**src/rtl/ucsbece154b_mem_arbiter.sv**
```systemverilog
// ucsbece154b_mem_arbiter
//   Shares one single-ported memory between the fetch stage (read-only) and the memory stage
//   (load/store). One transaction is outstanding at a time. The data side normally wins, but
//   fetch is forced through after MAX_D_STREAK consecutive data grants made while it waited.
//   A fetch flush drops the response of an in-flight fetch; data transactions are never dropped.
// Ports
//   clk, reset                       clock (rising edge) and async active-low reset
//   if_req_i/if_addr_i/if_flush_i    fetch request, address, redirect
//   if_valid_o/if_rdata_o/if_busy_o  fetch response pulse, data, stall source
//   d_req_i/d_we_i/d_addr_i/d_wdata_i data request, store enable, address, store data
//   d_valid_o/d_rdata_o/d_busy_o     data response pulse, load data, stall source
//   mem_req_o/mem_we_o/mem_addr_o/mem_wdata_o  registered request towards memory
//   mem_gnt_i/mem_rvalid_i/mem_rdata_i         memory accept, response, read data
//   conflict_cnt_o                   saturating count of idle cycles with both requests high
module ucsbece154b_mem_arbiter #(
   parameter int unsigned ADDR_W       = 32,
   parameter int unsigned DATA_W       = 32,
   parameter int unsigned MAX_D_STREAK = 4,
   parameter int unsigned CNT_W        = 16
) (
   input  logic              clk,
   input  logic              reset,
   input  logic              if_req_i,
   input  logic [ADDR_W-1:0] if_addr_i,
   input  logic              if_flush_i,
   output logic              if_valid_o,
   output logic [DATA_W-1:0] if_rdata_o,
   output logic              if_busy_o,
   input  logic              d_req_i,
   input  logic              d_we_i,
   input  logic [ADDR_W-1:0] d_addr_i,
   input  logic [DATA_W-1:0] d_wdata_i,
   output logic              d_valid_o,
   output logic [DATA_W-1:0] d_rdata_o,
   output logic              d_busy_o,
   output logic              mem_req_o,
   output logic              mem_we_o,
   output logic [ADDR_W-1:0] mem_addr_o,
   output logic [DATA_W-1:0] mem_wdata_o,
   input  logic              mem_gnt_i,
   input  logic              mem_rvalid_i,
   input  logic [DATA_W-1:0] mem_rdata_i,
   output logic [CNT_W-1:0]  conflict_cnt_o
);

   localparam int unsigned STREAK_W = $clog2(MAX_D_STREAK + 1);

   typedef enum logic [2:0] {StIdle, StIReq, StIWait, StDReq, StDWait} state_t;

   state_t              state, nextState;
   logic [STREAK_W-1:0] dStreak;
   logic                drop;
   logic                dWins;

   // Data wins unless fetch has already been passed over MAX_D_STREAK times in a row.
   assign dWins = d_req_i & (~if_req_i | (dStreak < STREAK_W'(MAX_D_STREAK)));

   // State register
   always_ff @(posedge clk or negedge reset) begin
      if (!reset) begin
         state <= StIdle;
      end else begin
         state <= nextState;
      end
   end

   // Next-state logic
   always_comb begin
      nextState = state;
      unique case (state)
         StIdle: begin
            if (dWins) begin
               nextState = StDReq;
            end else if (if_req_i) begin
               nextState = StIReq;
            end
         end
         StIReq:  if (mem_gnt_i)    nextState = StIWait;
         StDReq:  if (mem_gnt_i)    nextState = StDWait;
         StIWait: if (mem_rvalid_i) nextState = StIdle;
         StDWait: if (mem_rvalid_i) nextState = StIdle;
         default: nextState = StIdle;
      endcase
   end

   // Outputs
   always_comb begin
      mem_req_o  = (state == StIReq) | (state == StDReq);
      // A flush in the response cycle itself also suppresses the pulse.
      if_valid_o = (state == StIWait) & mem_rvalid_i & ~drop & ~if_flush_i;
      d_valid_o  = (state == StDWait) & mem_rvalid_i;
      if_busy_o  = if_req_i & ~if_valid_o;
      d_busy_o   = d_req_i & ~d_valid_o;
      if_rdata_o = mem_rdata_i;
      d_rdata_o  = mem_rdata_i;
   end

   // Request registers, streak, drop flag and conflict counter
   always_ff @(posedge clk or negedge reset) begin
      if (!reset) begin
         mem_we_o       <= 1'b0;
         mem_addr_o     <= '0;
         mem_wdata_o    <= '0;
         dStreak        <= '0;
         drop           <= 1'b0;
         conflict_cnt_o <= '0;
      end else begin
         if (state == StIdle) begin
            if (dWins) begin
               mem_we_o    <= d_we_i;
               mem_addr_o  <= d_addr_i;
               mem_wdata_o <= d_wdata_i;
            end else if (if_req_i) begin
               mem_we_o    <= 1'b0;
               mem_addr_o  <= if_addr_i;
               mem_wdata_o <= '0;
            end
            // Only data grants made while fetch waits extend the streak; anything else resets it.
            if (if_req_i && dWins) begin
               dStreak <= dStreak + 1'b1;
            end else begin
               dStreak <= '0;
            end
            if (if_req_i && d_req_i && !(&conflict_cnt_o)) begin
               conflict_cnt_o <= conflict_cnt_o + 1'b1;
            end
         end
         if (state == StIWait && mem_rvalid_i) begin
            drop <= 1'b0;
         end else if ((state == StIReq || state == StIWait) && if_flush_i) begin
            drop <= 1'b1;
         end
      end
   end

endmodule
```
**config.mk**
```make
export PLATFORM = ihp-sg13g2
export DESIGN_NAME = ucsbece154b_mem_arbiter
export DESIGN_NICKNAME = d
export VERILOG_FILES = /design/src/rtl/ucsbece154b_mem_arbiter.sv
export SDC_FILE = /design/constraint.sdc
export NUM_CORES = 1
export LEC_CHECK = 0
export ABC_CLOCK_PERIOD_IN_PS = 1730
export BUFFER_PORTS_ARGS = -buffer_cell sg13g2_buf_2
export CORE_MARGIN = 35
export CORE_UTILIZATION = 25
export CTS_BUF_LIST = sg13g2_buf_2
export DETAILED_ROUTE_END_ITERATION = 10
export HOLD_SLACK_MARGIN = 0.06
export PLACE_DENSITY = 0.61
export SLEW_MARGIN = 20
export SYNTH_ARGS = -nofsm -noshare
export SYNTH_HDL_FRONTEND = slang
export SYNTH_SLANG_ARGS = --single-unit
```
**constraint.sdc**
```tcl
create_clock -name clk -period 1.73 [get_ports clk]
set_input_delay 0.346 -clock clk [delete_from_list [all_inputs] [get_ports clk]]
set_output_delay 0.346 -clock clk [all_outputs]
set_load 0.02 [all_outputs]
```
==> results of run 1 <==
-- cell families after synthesis --
family                 count (synthesis)
buffers and inverters                125
multiplexers                          70
AO/OA/AOI/OAI                         54
flip-flops                            88
XOR/XNOR                               4
AND/OR/NAND/NOR                       96
-- per-stage QoR --
step                total power, mW  hold WS [ns]  cells  setup slack [ns]
floorplan                      5.72         0.273    437             0.390
global placement               6.83         0.287    591             0.253
detailed placement             6.85         0.288    591             0.210
CTS                            7.50         0.112    616             0.182
global route                   7.84        0.0665    616            0.0509
finish                         7.39         0.156    616             0.229
-- placed cells by master, fill, tap and decap left out, drive strengths merged --
cell,instances
nand2,12
nor2b,1
and3,3
or2,2
xnor2,3
and4,2
o21ai,41
nand3,40
nand4,8
a21oi,10
dfrbpq,88
nand2b,2
or3,2
nor4,2
xor2,1
buf,255
mux2,70
nor3,4
nor2,10
a21o,3
nand3b,2
and2,6
inv,49
-- sequential cells by signal, indices dropped and copies added, names as in the netlist --
| name | count |
|---|---|
| mem_addr_o | 32 |
| mem_wdata_o | 32 |
| conflict_cnt_o | 16 |
| dStreak | 3 |
| state | 3 |
| drop | 1 |
| mem_we_o | 1 |
-- cell usage after synthesis, drive strengths merged (4+ instances only) --
cell type,count,area [µm²]
dfrbpq,88,4310
buf,84,646
mux2,70,1270
inv,41,223
o21ai,41,372
nand3,40,363
nand2,12,87.1
a21oi,10,90.7
nor2,10,72.6
nand4,8,87.1
and2,6,54.4
nor3,4,36.3
-- metal layers --
layer / share of wire / up-vias
Metal1: - / 1834
Metal2: 0.56 / 1524
Metal3: 0.43 / 42
Metal4: 0.012 / 0
Metal5: 0 / -
-- final timing paths --
| path | depth (start not counted) | endpoint |
|---|---|---|
| worst min-delay path | 3 | mem_wdata_o[24] |
| min in group asynchronous | 1 | mem_addr_o[29] |
| worst max register to register | 5 | conflict_cnt_o[9] |
| worst max-delay path | 4 | if_busy_o |
| max in group asynchronous | 3 | mem_wdata_o[27] |
| worst min register to register | 2 | mem_wdata_o[10] |
-- layout make-up --
| class | instances | area [µm²] | area share |
|---|---|---|---|
| multi-input cells | 224 | 2730 | 0.285 |
| inverters | 41 | 223 | 0.0233 |
| repair buffers | 238 | 2110 | 0.221 |
| clock buffers | 17 | 154 | 0.0161 |
| flip-flops and latches | 88 | 4310 | 0.451 |
| clock inverters | 8 | 43.5 | 0.00455 |
-- power by group --
| part | total, mW | switching [mW] | internal [mW] |
|---|---|---|---|
| clock | 0.659 | 0.452 | 0.206 |
| combinational | 2.53 | 1.40 | 1.12 |
| sequential | 4.21 | 0.310 | 3.90 |
| total | 7.39 | 2.17 | 5.23 |
-- worst max-delay path: stages, from the launching register on --
cell      delay [ns]
dfrbpq_1        0.28
nand3b_1        0.14
nor4_1          0.20
nor2_1          0.07
buf_2           0.12
==> results.json, run 1 <==
{
  "gp_congestion": 0.573,
  "power_density_nw_per_um2": 773,
  "synth-seq-cells": 88,
  "fin_worst_skew_ns": 0.0133,
  "die_area_um2": 61400,
  "clock.fmax_ghz": 0.666,
  "critical_path_class": "reg -> out",
  "final_area_um2": 9570,
  "fillers": 2078,
  "drive_gt1_frac": 0.349,
  "synth_nets": 573,
  "drt_first_pass_iters": 4,
  "first_global_vias": 3609,
  "violations": "fanout limit",
  "vias": 3400,
  "ant_nets": 0,
  "hp-class": "in -> reg",
  "cts_root_buf": "buf_2",
  "grt_use_total": 0.0460,
  "fp.coreArea_um2": 30900,
  "crit_arrival_ns": 1.16,
  "synth_comb_area_leader": "multiplexers",
  "grt_pass1_wl_um": 30000,
  "rsz0062_at_grt": "false",
  "maxSlewViolCount": 0,
  "synth_compound_area_frac": 0.0633,
  "setup_violations": 0,
  "ys.flop_type": "dfrbpq_1",
  "use_metal3": 0.0734,
  "vdd_drop_max_uv": 5310,
  "ys_types": 27,
  "worst_slew_pin_slew_ns": 0.301,
  "die_w_um": 248,
  "overflow": 0,
  "clkSinkCount": 88,
  "syn_area_per_cell_um2": 18.1,
  "hold_start": "d_wdata_i[24]",
  "cts_tree": "built",
  "first_iter_violations": 185,
  "synth_xor_area_frac": 0.00734,
  "wl_per_cell_um": 35.1,
  "antenna_cells": 0,
  "grt_use_metal4": 0.00132,
  "rows": 46,
  "nNetsFinal": 746,
  "critical_path.startpoint": "state[1]",
  "leakagePower_nw": 1370,
  "timing.final.hold_violations": 0,
  "cts_hold_buffers": 0,
  "cts_max_path_buffers": 2,
  "wl_metal2_um": 12000,
  "drv_fanout": 1,
  "postLayoutCoreUtil": 0.310,
  "antenna_found_initial": 0,
  "grt_start_max_net_pins": 17,
  "ys.warnings.count": 1,
  "use_metal2": 0.113,
  "route.metal4.wl_um": 266,
  "status": "complete, but fails checks",
  "drcViolationCount": 0,
  "syn_area_um2": 7910,
  "clk_pin_slew_ns": 0.07,
  "metal3WireLength_um": 9340,
  "via_per_inst": 5.52,
  "grt_most_used_layer": "Metal2",
  "synthSimpleGateAreaFrac": 0.113,
  "io_buffers": 189,
  "cts_buffers": 17,
  "fin_tns_setup_ns": 0,
  "critPathLaunchType": "flop",
  "seq_area_frac_synth": 0.545,
  "fp.dieH_um": 248,
  "start_util": 0.256,
  "r2r_setup_slack_ns": 0.35,
  "n_tap_cell": 0,
  "synthCells": 437,
  "end_kind": "primary output",
  "postPlaceCellArea_um2": 9370,
  "ios": 286,
  "clock_latency_ns": 0.34,
  "wl_um": 21600,
  "synthMuxAreaShare": 0.161,
  "cp_max_fo": 8,
  "cts.repair.resized": 0,
  "maxCapViolations": 0,
  "dp_hpwl_um": 18400,
  "critPathRequiredTime_ns": 1.38,
  "slew_headroom": 0.880,
  "htree_num_levels": 4,
  "r2r_start": "state[0]",
  "postCtsSetupRepairBufs": 0,
  "min_period_over_period": 0.868,
  "period_needed_ns": 1.50,
  "area_delta_synth_final_pct": 21.0
}
No activity file was read; power rests on OpenSTA's default activity.
==> run 2, diff against run 1 <==
- MAX_ROUTING_LAYER: default -> Metal4
==> run 2 against run 1 <==
The flow still finishes with violations (fanout limit); total power rose by 0.15%; combinational power about the same; clock power rose by 0.8%; critical path depth stayed put; first-iteration DRC count grew 4.3%; worst hold slack worse by 0.0028 ns; cell area unchanged; sequential power about the same; clock skew hardly changed; via count barely moved; utilization unchanged; critical endpoint unchanged; highest routed layer unchanged.
==> results.json, run 2 (synthesis gave the netlist of run 1 again) <==
{
  "status": "complete, but fails checks",
  "whs_ns": 0.153,
  "mostFrequentLayoutCells": "buf_2, dfrbpq_1, mux2_1, inv_1",
  "drcViolationCount": 0,
  "min_period_over_period": 0.864,
  "wl_um": 21600,
  "ant_nets": 0,
  "overflow": 0,
  "fp.dieH_um": 248,
  "wl_metal2_um": 12100,
  "clk_pin_slew_ns": 0.08,
  "via_per_inst": 5.52,
  "end_kind": "primary output",
  "die_w_um": 248,
  "fin_tns_setup_ns": 0,
  "leakagePower_nw": 1370,
  "gp_congestion": 0.715,
  "power_frac_seq": 0.568,
  "die_area_um2": 61400,
  "cts.repair.resized": 0,
  "vdd_drop_max_uv": 5220,
  "vias": 3403,
  "io_buffers": 189,
  "maxSlewViolCount": 0,
  "cts_max_path_buffers": 2,
  "r2r_cells": 7,
  "n_tap_cell": 0,
  "critPathRequiredTime_ns": 1.38,
  "top_regs": "mem_addr_o (32), mem_wdata_o (32), conflict_cnt_o (16)",
  "swShare": 0.294,
  "cts_tree": "built",
  "postCtsSetupRepairBufs": 0,
  "grt_pass1_wl_um": 30000,
  "hold-path-endpoint": "mem_wdata_o[24]",
  "clock.fmax_ghz": 0.669,
  "start_util": 0.256,
  "drv_fanout": 1,
  "cts_root_buf": "buf_2",
  "fp.coreArea_um2": 30900,
  "violations": "fanout limit",
  "r2r_start": "state[2]",
  "first_iter_violations": 193,
  "setup_violations": 0,
  "crit_arrival_ns": 1.15,
  "total_power_mw": 7.41,
  "drive_gt1_frac": 0.349,
  "power_frac_comb": 0.343,
  "route.metal4.wl_um": 160,
  "period_needed_ns": 1.49,
  "whs_path_depth": 3,
  "grt_start_max_net_pins": 17,
  "grt_use_total": 0.0635,
  "rsz0062_at_grt": "false",
  "power.internal_mw": 5.23,
  "hp-class": "in -> reg",
  "cts_hold_buffers": 0,
  "dp_hpwl_um": 18400,
  "first_global_vias": 3634,
  "clkSinkCount": 88,
  "metal3WireLength_um": 9350,
  "final_area_um2": 9570,
  "fin_worst_skew_ns": 0.0138,
  "critical_path_class": "reg -> out",
  "area_delta_synth_final_pct": 21.0,
  "r2r-end": "mem_wdata_o[25]",
  "slew_headroom": 0.880,
  "maxCapViolations": 0,
  "nNetsFinal": 746,
  "antenna_found_initial": 0,
  "cts_buffers": 17,
  "power_density_nw_per_um2": 774,
  "htree_num_levels": 4,
  "dp.cells": 591,
  "worst_slew_pin_slew_ns": 0.302,
  "postPlaceCellArea_um2": 9370,
  "hold_start": "d_wdata_i[24]",
  "drt_first_pass_iters": 4,
  "wl_per_cell_um": 35.1,
  "fin_cells": 616,
  "layout_commonest_cell": "buf_2",
  "pwr-share-clk": 0.090,
  "cp_max_fo": 8,
  "power.switching_mw": 2.18,
  "critPathLaunchType": "flop",
  "r2r_setup_slack_ns": 0.35,
  "rows": 46,
  "timing.final.hold_violations": 0,
  "antenna_cells": 0,
  "ios": 286,
  "clock_latency_ns": 0.35
}
[run 2: cell type report]
type                       count  area, µm²
inverter                      41        223
fill                        2078      21300
multi-input combinational    224       2730
sequential                    88       4310
timing repair buffer         238       2110
clock inverter                 8       43.5
clock buffer                  17        154
[run 2: critical path, cell delays in order, from the launching register on]
cell and delay, ns:
dfrbpq_1 0.28, nand3b_1 0.13, nor4_1 0.20, nor2_1 0.07, buf_2 0.12
[run 2: worst max-delay path by stage]
| stage | cells past startpoint | end | slack (ns) | start |
|---|---|---|---|---|
| floorplan | 3 | if_busy_o | 0.39 | mem_rvalid_i |
| global placement | 6 | conflict_cnt_o[8] | 0.25 | if_req_i |
| detailed placement | 6 | conflict_cnt_o[9] | 0.21 | if_req_i |
| CTS | 4 | if_busy_o | 0.18 | state[1] |
| global route | 4 | if_busy_o | 0.05 | state[1] |
| finish | 4 | if_busy_o | 0.24 | state[1] |
[run 2: power groups by stage]
stage          Sequential [mW]  Combinational [mW]  Clock, mW
2_1_floorplan             4.65                1.07          0
3_3_place_gp              4.26                2.57          0
3_5_place_dp              4.27                2.59          0
4_1_cts                   4.21                2.59      0.699
5_1_grt                   4.28                2.78      0.790
6_report                  4.20                2.54      0.664
[run 2: metal layers]
metal,vias up,part of all wire,GRT usage
Metal4,0,0.0074,0.00132
Metal1,1830,-,-
Metal5,-,0,-
Metal2,1533,0.56,0.113
Metal3,40,0.43,0.0734
[run 2: metrics by stage]
step / setup WS (ns) / utilization
after CTS: 0.182 / 0.310
after global placement: 0.253 / 0.303
after floorplan: 0.390 / -
final: 0.236 / 0.310
after global routing: 0.0493 / 0.310
after detailed placement: 0.210 / 0.303
==> run 3, diff against run 2 <==
- CORE_UTILIZATION: 25 -> 50
- PLACE_DENSITY: 0.61 -> 0.95
==> run 3 against run 2 <==
The flow still finishes with violations (fanout limit); critical path depth is the same; setup slack lost 0.019 ns; worst hold slack improved by 0.015 ns; sequential share of layout area up 0.094 points; utilization up 32 points; maximum frequency decreased by 1.3%; sequential cell count unchanged; combinational power is 3% lower; routed wire length fell by 1.8%; die area down 38%; final cell count fell by 0.16%; clock power decreased by 3.6%; critical endpoint unchanged; largest power group unchanged; highest routed layer unchanged.
==> results.json, run 3 (synthesis gave the netlist of run 1 again) <==
{
  "status": "complete, but fails checks",
  "violations": "fanout limit",
  "die_w_um": 196,
  "cts_max_path_buffers": 2,
  "ant_nets": 0,
  "grt_use_total": 0.0986,
  "maxCapViolations": 0,
  "drv_fanout": 1,
  "clock.fmax_ghz": 0.661,
  "hold_start": "d_we_i",
  "ios": 286,
  "route.metal4.wl_um": 609,
  "fp.coreArea_um2": 15200,
  "fin_worst_skew_ns": 0.0124,
  "fp.dieH_um": 196,
  "cts_hold_buffers": 0,
  "critical_path_class": "reg -> out",
  "clock_latency_ns": 0.33,
  "htree_num_levels": 4,
  "timing.final.hold_violations": 0,
  "grt_pass1_wl_um": 29800,
  "first_iter_violations": 194,
  "rsz0062_at_grt": "false",
  "via_per_inst": 5.81,
  "io_buffers": 189,
  "wl_metal2_um": 11600,
  "antenna_found_initial": 0,
  "drcViolationCount": 0,
  "n_tap_cell": 0,
  "wl_per_cell_um": 34.6,
  "rows": 32,
  "r2r_setup_slack_ns": 0.37,
  "setup_violations": 0,
  "gp_congestion": 0.751,
  "power_density_nw_per_um2": 768,
  "antenna_cells": 0,
  "layout_commonest_cell": "buf_2",
  "slew_headroom": 0.885,
  "max_stage_delay_ns": 0.29,
  "vias": 3576,
  "vdd_drop_max_uv": 13600,
  "total_power_mw": 7.33,
  "critical_path.startpoint": "state[1]",
  "cp_max_fo": 8,
  "mostFrequentLayoutCells": "buf_2, dfrbpq_1, mux2_1, inv_1",
  "first_global_vias": 3656,
  "start_util": 0.522,
  "nNetsFinal": 745,
  "drive_gt1_frac": 0.348,
  "maxSlewViolCount": 0,
  "fin_tns_setup_ns": 0,
  "period_needed_ns": 1.51,
  "wl_um": 21300,
  "area_delta_synth_final_pct": 20.8,
  "dp_hpwl_um": 18300,
  "hp-class": "in -> reg",
  "cts_tree": "built",
  "slowest_stage": "dfrbpq_1",
  "leakagePower_nw": 411,
  "clkSinkCount": 88,
  "clk_pin_slew_ns": 0.08,
  "end_kind": "primary output",
  "critPathRequiredTime_ns": 1.38,
  "overflow": 0,
  "crit_arrival_ns": 1.17,
  "r2r_start": "state[1]",
  "cts_buffers": 17,
  "cts.repair.resized": 0,
  "die_area_um2": 38300,
  "critPathLaunchType": "flop",
  "top_regs": "mem_addr_o (32), mem_wdata_o (32), conflict_cnt_o (16)",
  "cts_root_buf": "buf_2",
  "postCtsSetupRepairBufs": 0,
  "worst_slew_pin_slew_ns": 0.289,
  "worstPathCellList": "nand3b_1, nor4_1, nor2_1, buf_2",
  "min_period_over_period": 0.875,
  "metal3WireLength_um": 9020,
  "drt_first_pass_iters": 4,
  "grt_start_max_net_pins": 17
}
-- run 3: cell count changes in the layout (fill, tap and decap cells not counted) --
cell   before  now
buf_2     211  212
buf_4       2    0
-- run 3: final cells by class --
class,instances,area [µm²]
clock buffers,17,154
clock inverters,8,43.5
fillers,771,5610
inverters,41,223
multi-input cells,224,2730
flip-flops and latches,88,4310
repair buffers,237,2090
-- run 3: metrics by stage --
step	std cells	instance area (µm²)	worst slack (ns)	util	hold slack, ns
2_1_floorplan	437	7910	0.390	-	0.273
3_3_place_gp	590	9350	0.392	0.617	0.286
3_5_place_dp	590	9350	0.330	0.617	0.290
4_1_cts	615	9550	0.200	0.630	0.149
5_1_grt	615	9550	0.0812	0.630	0.113
6_report	615	9550	0.217	0.630	0.168
-- run 3: path summary, 6_finish.rpt --
check,end,cells after the start
max,if_busy_o,4
min,mem_we_o,3
max reg2reg,conflict_cnt_o[5],5
min reg2reg,drop,2
max in group asynchronous,mem_wdata_o[11],3
min in group asynchronous,conflict_cnt_o[8],1
-- run 3: where the power goes --
group | switching, mW | internal, mW | total [mW]
logic | 1.36 | 1.11 | 2.46
registers | 0.331 | 3.90 | 4.23
clock network | 0.434 | 0.206 | 0.640
-- run 3: worst max-delay path, delay by kind of cell, from the launching register on --
| family | cells | cell delay (ns) |
|---|---|---|
| DFF | 1 | 0.29 |
| buffers and inverters | 1 | 0.12 |
| and+or+nand+nor | 3 | 0.42 |
-- run 3: per-layer routing --
metal | GRT usage | vias up | share of wire
Metal5 | - | - | 0
Metal4 | 0.00469 | 0 | 0.029
Metal3 | 0.108 | 124 | 0.42
Metal2 | 0.181 | 1626 | 0.55
Metal1 | - | 1826 | -
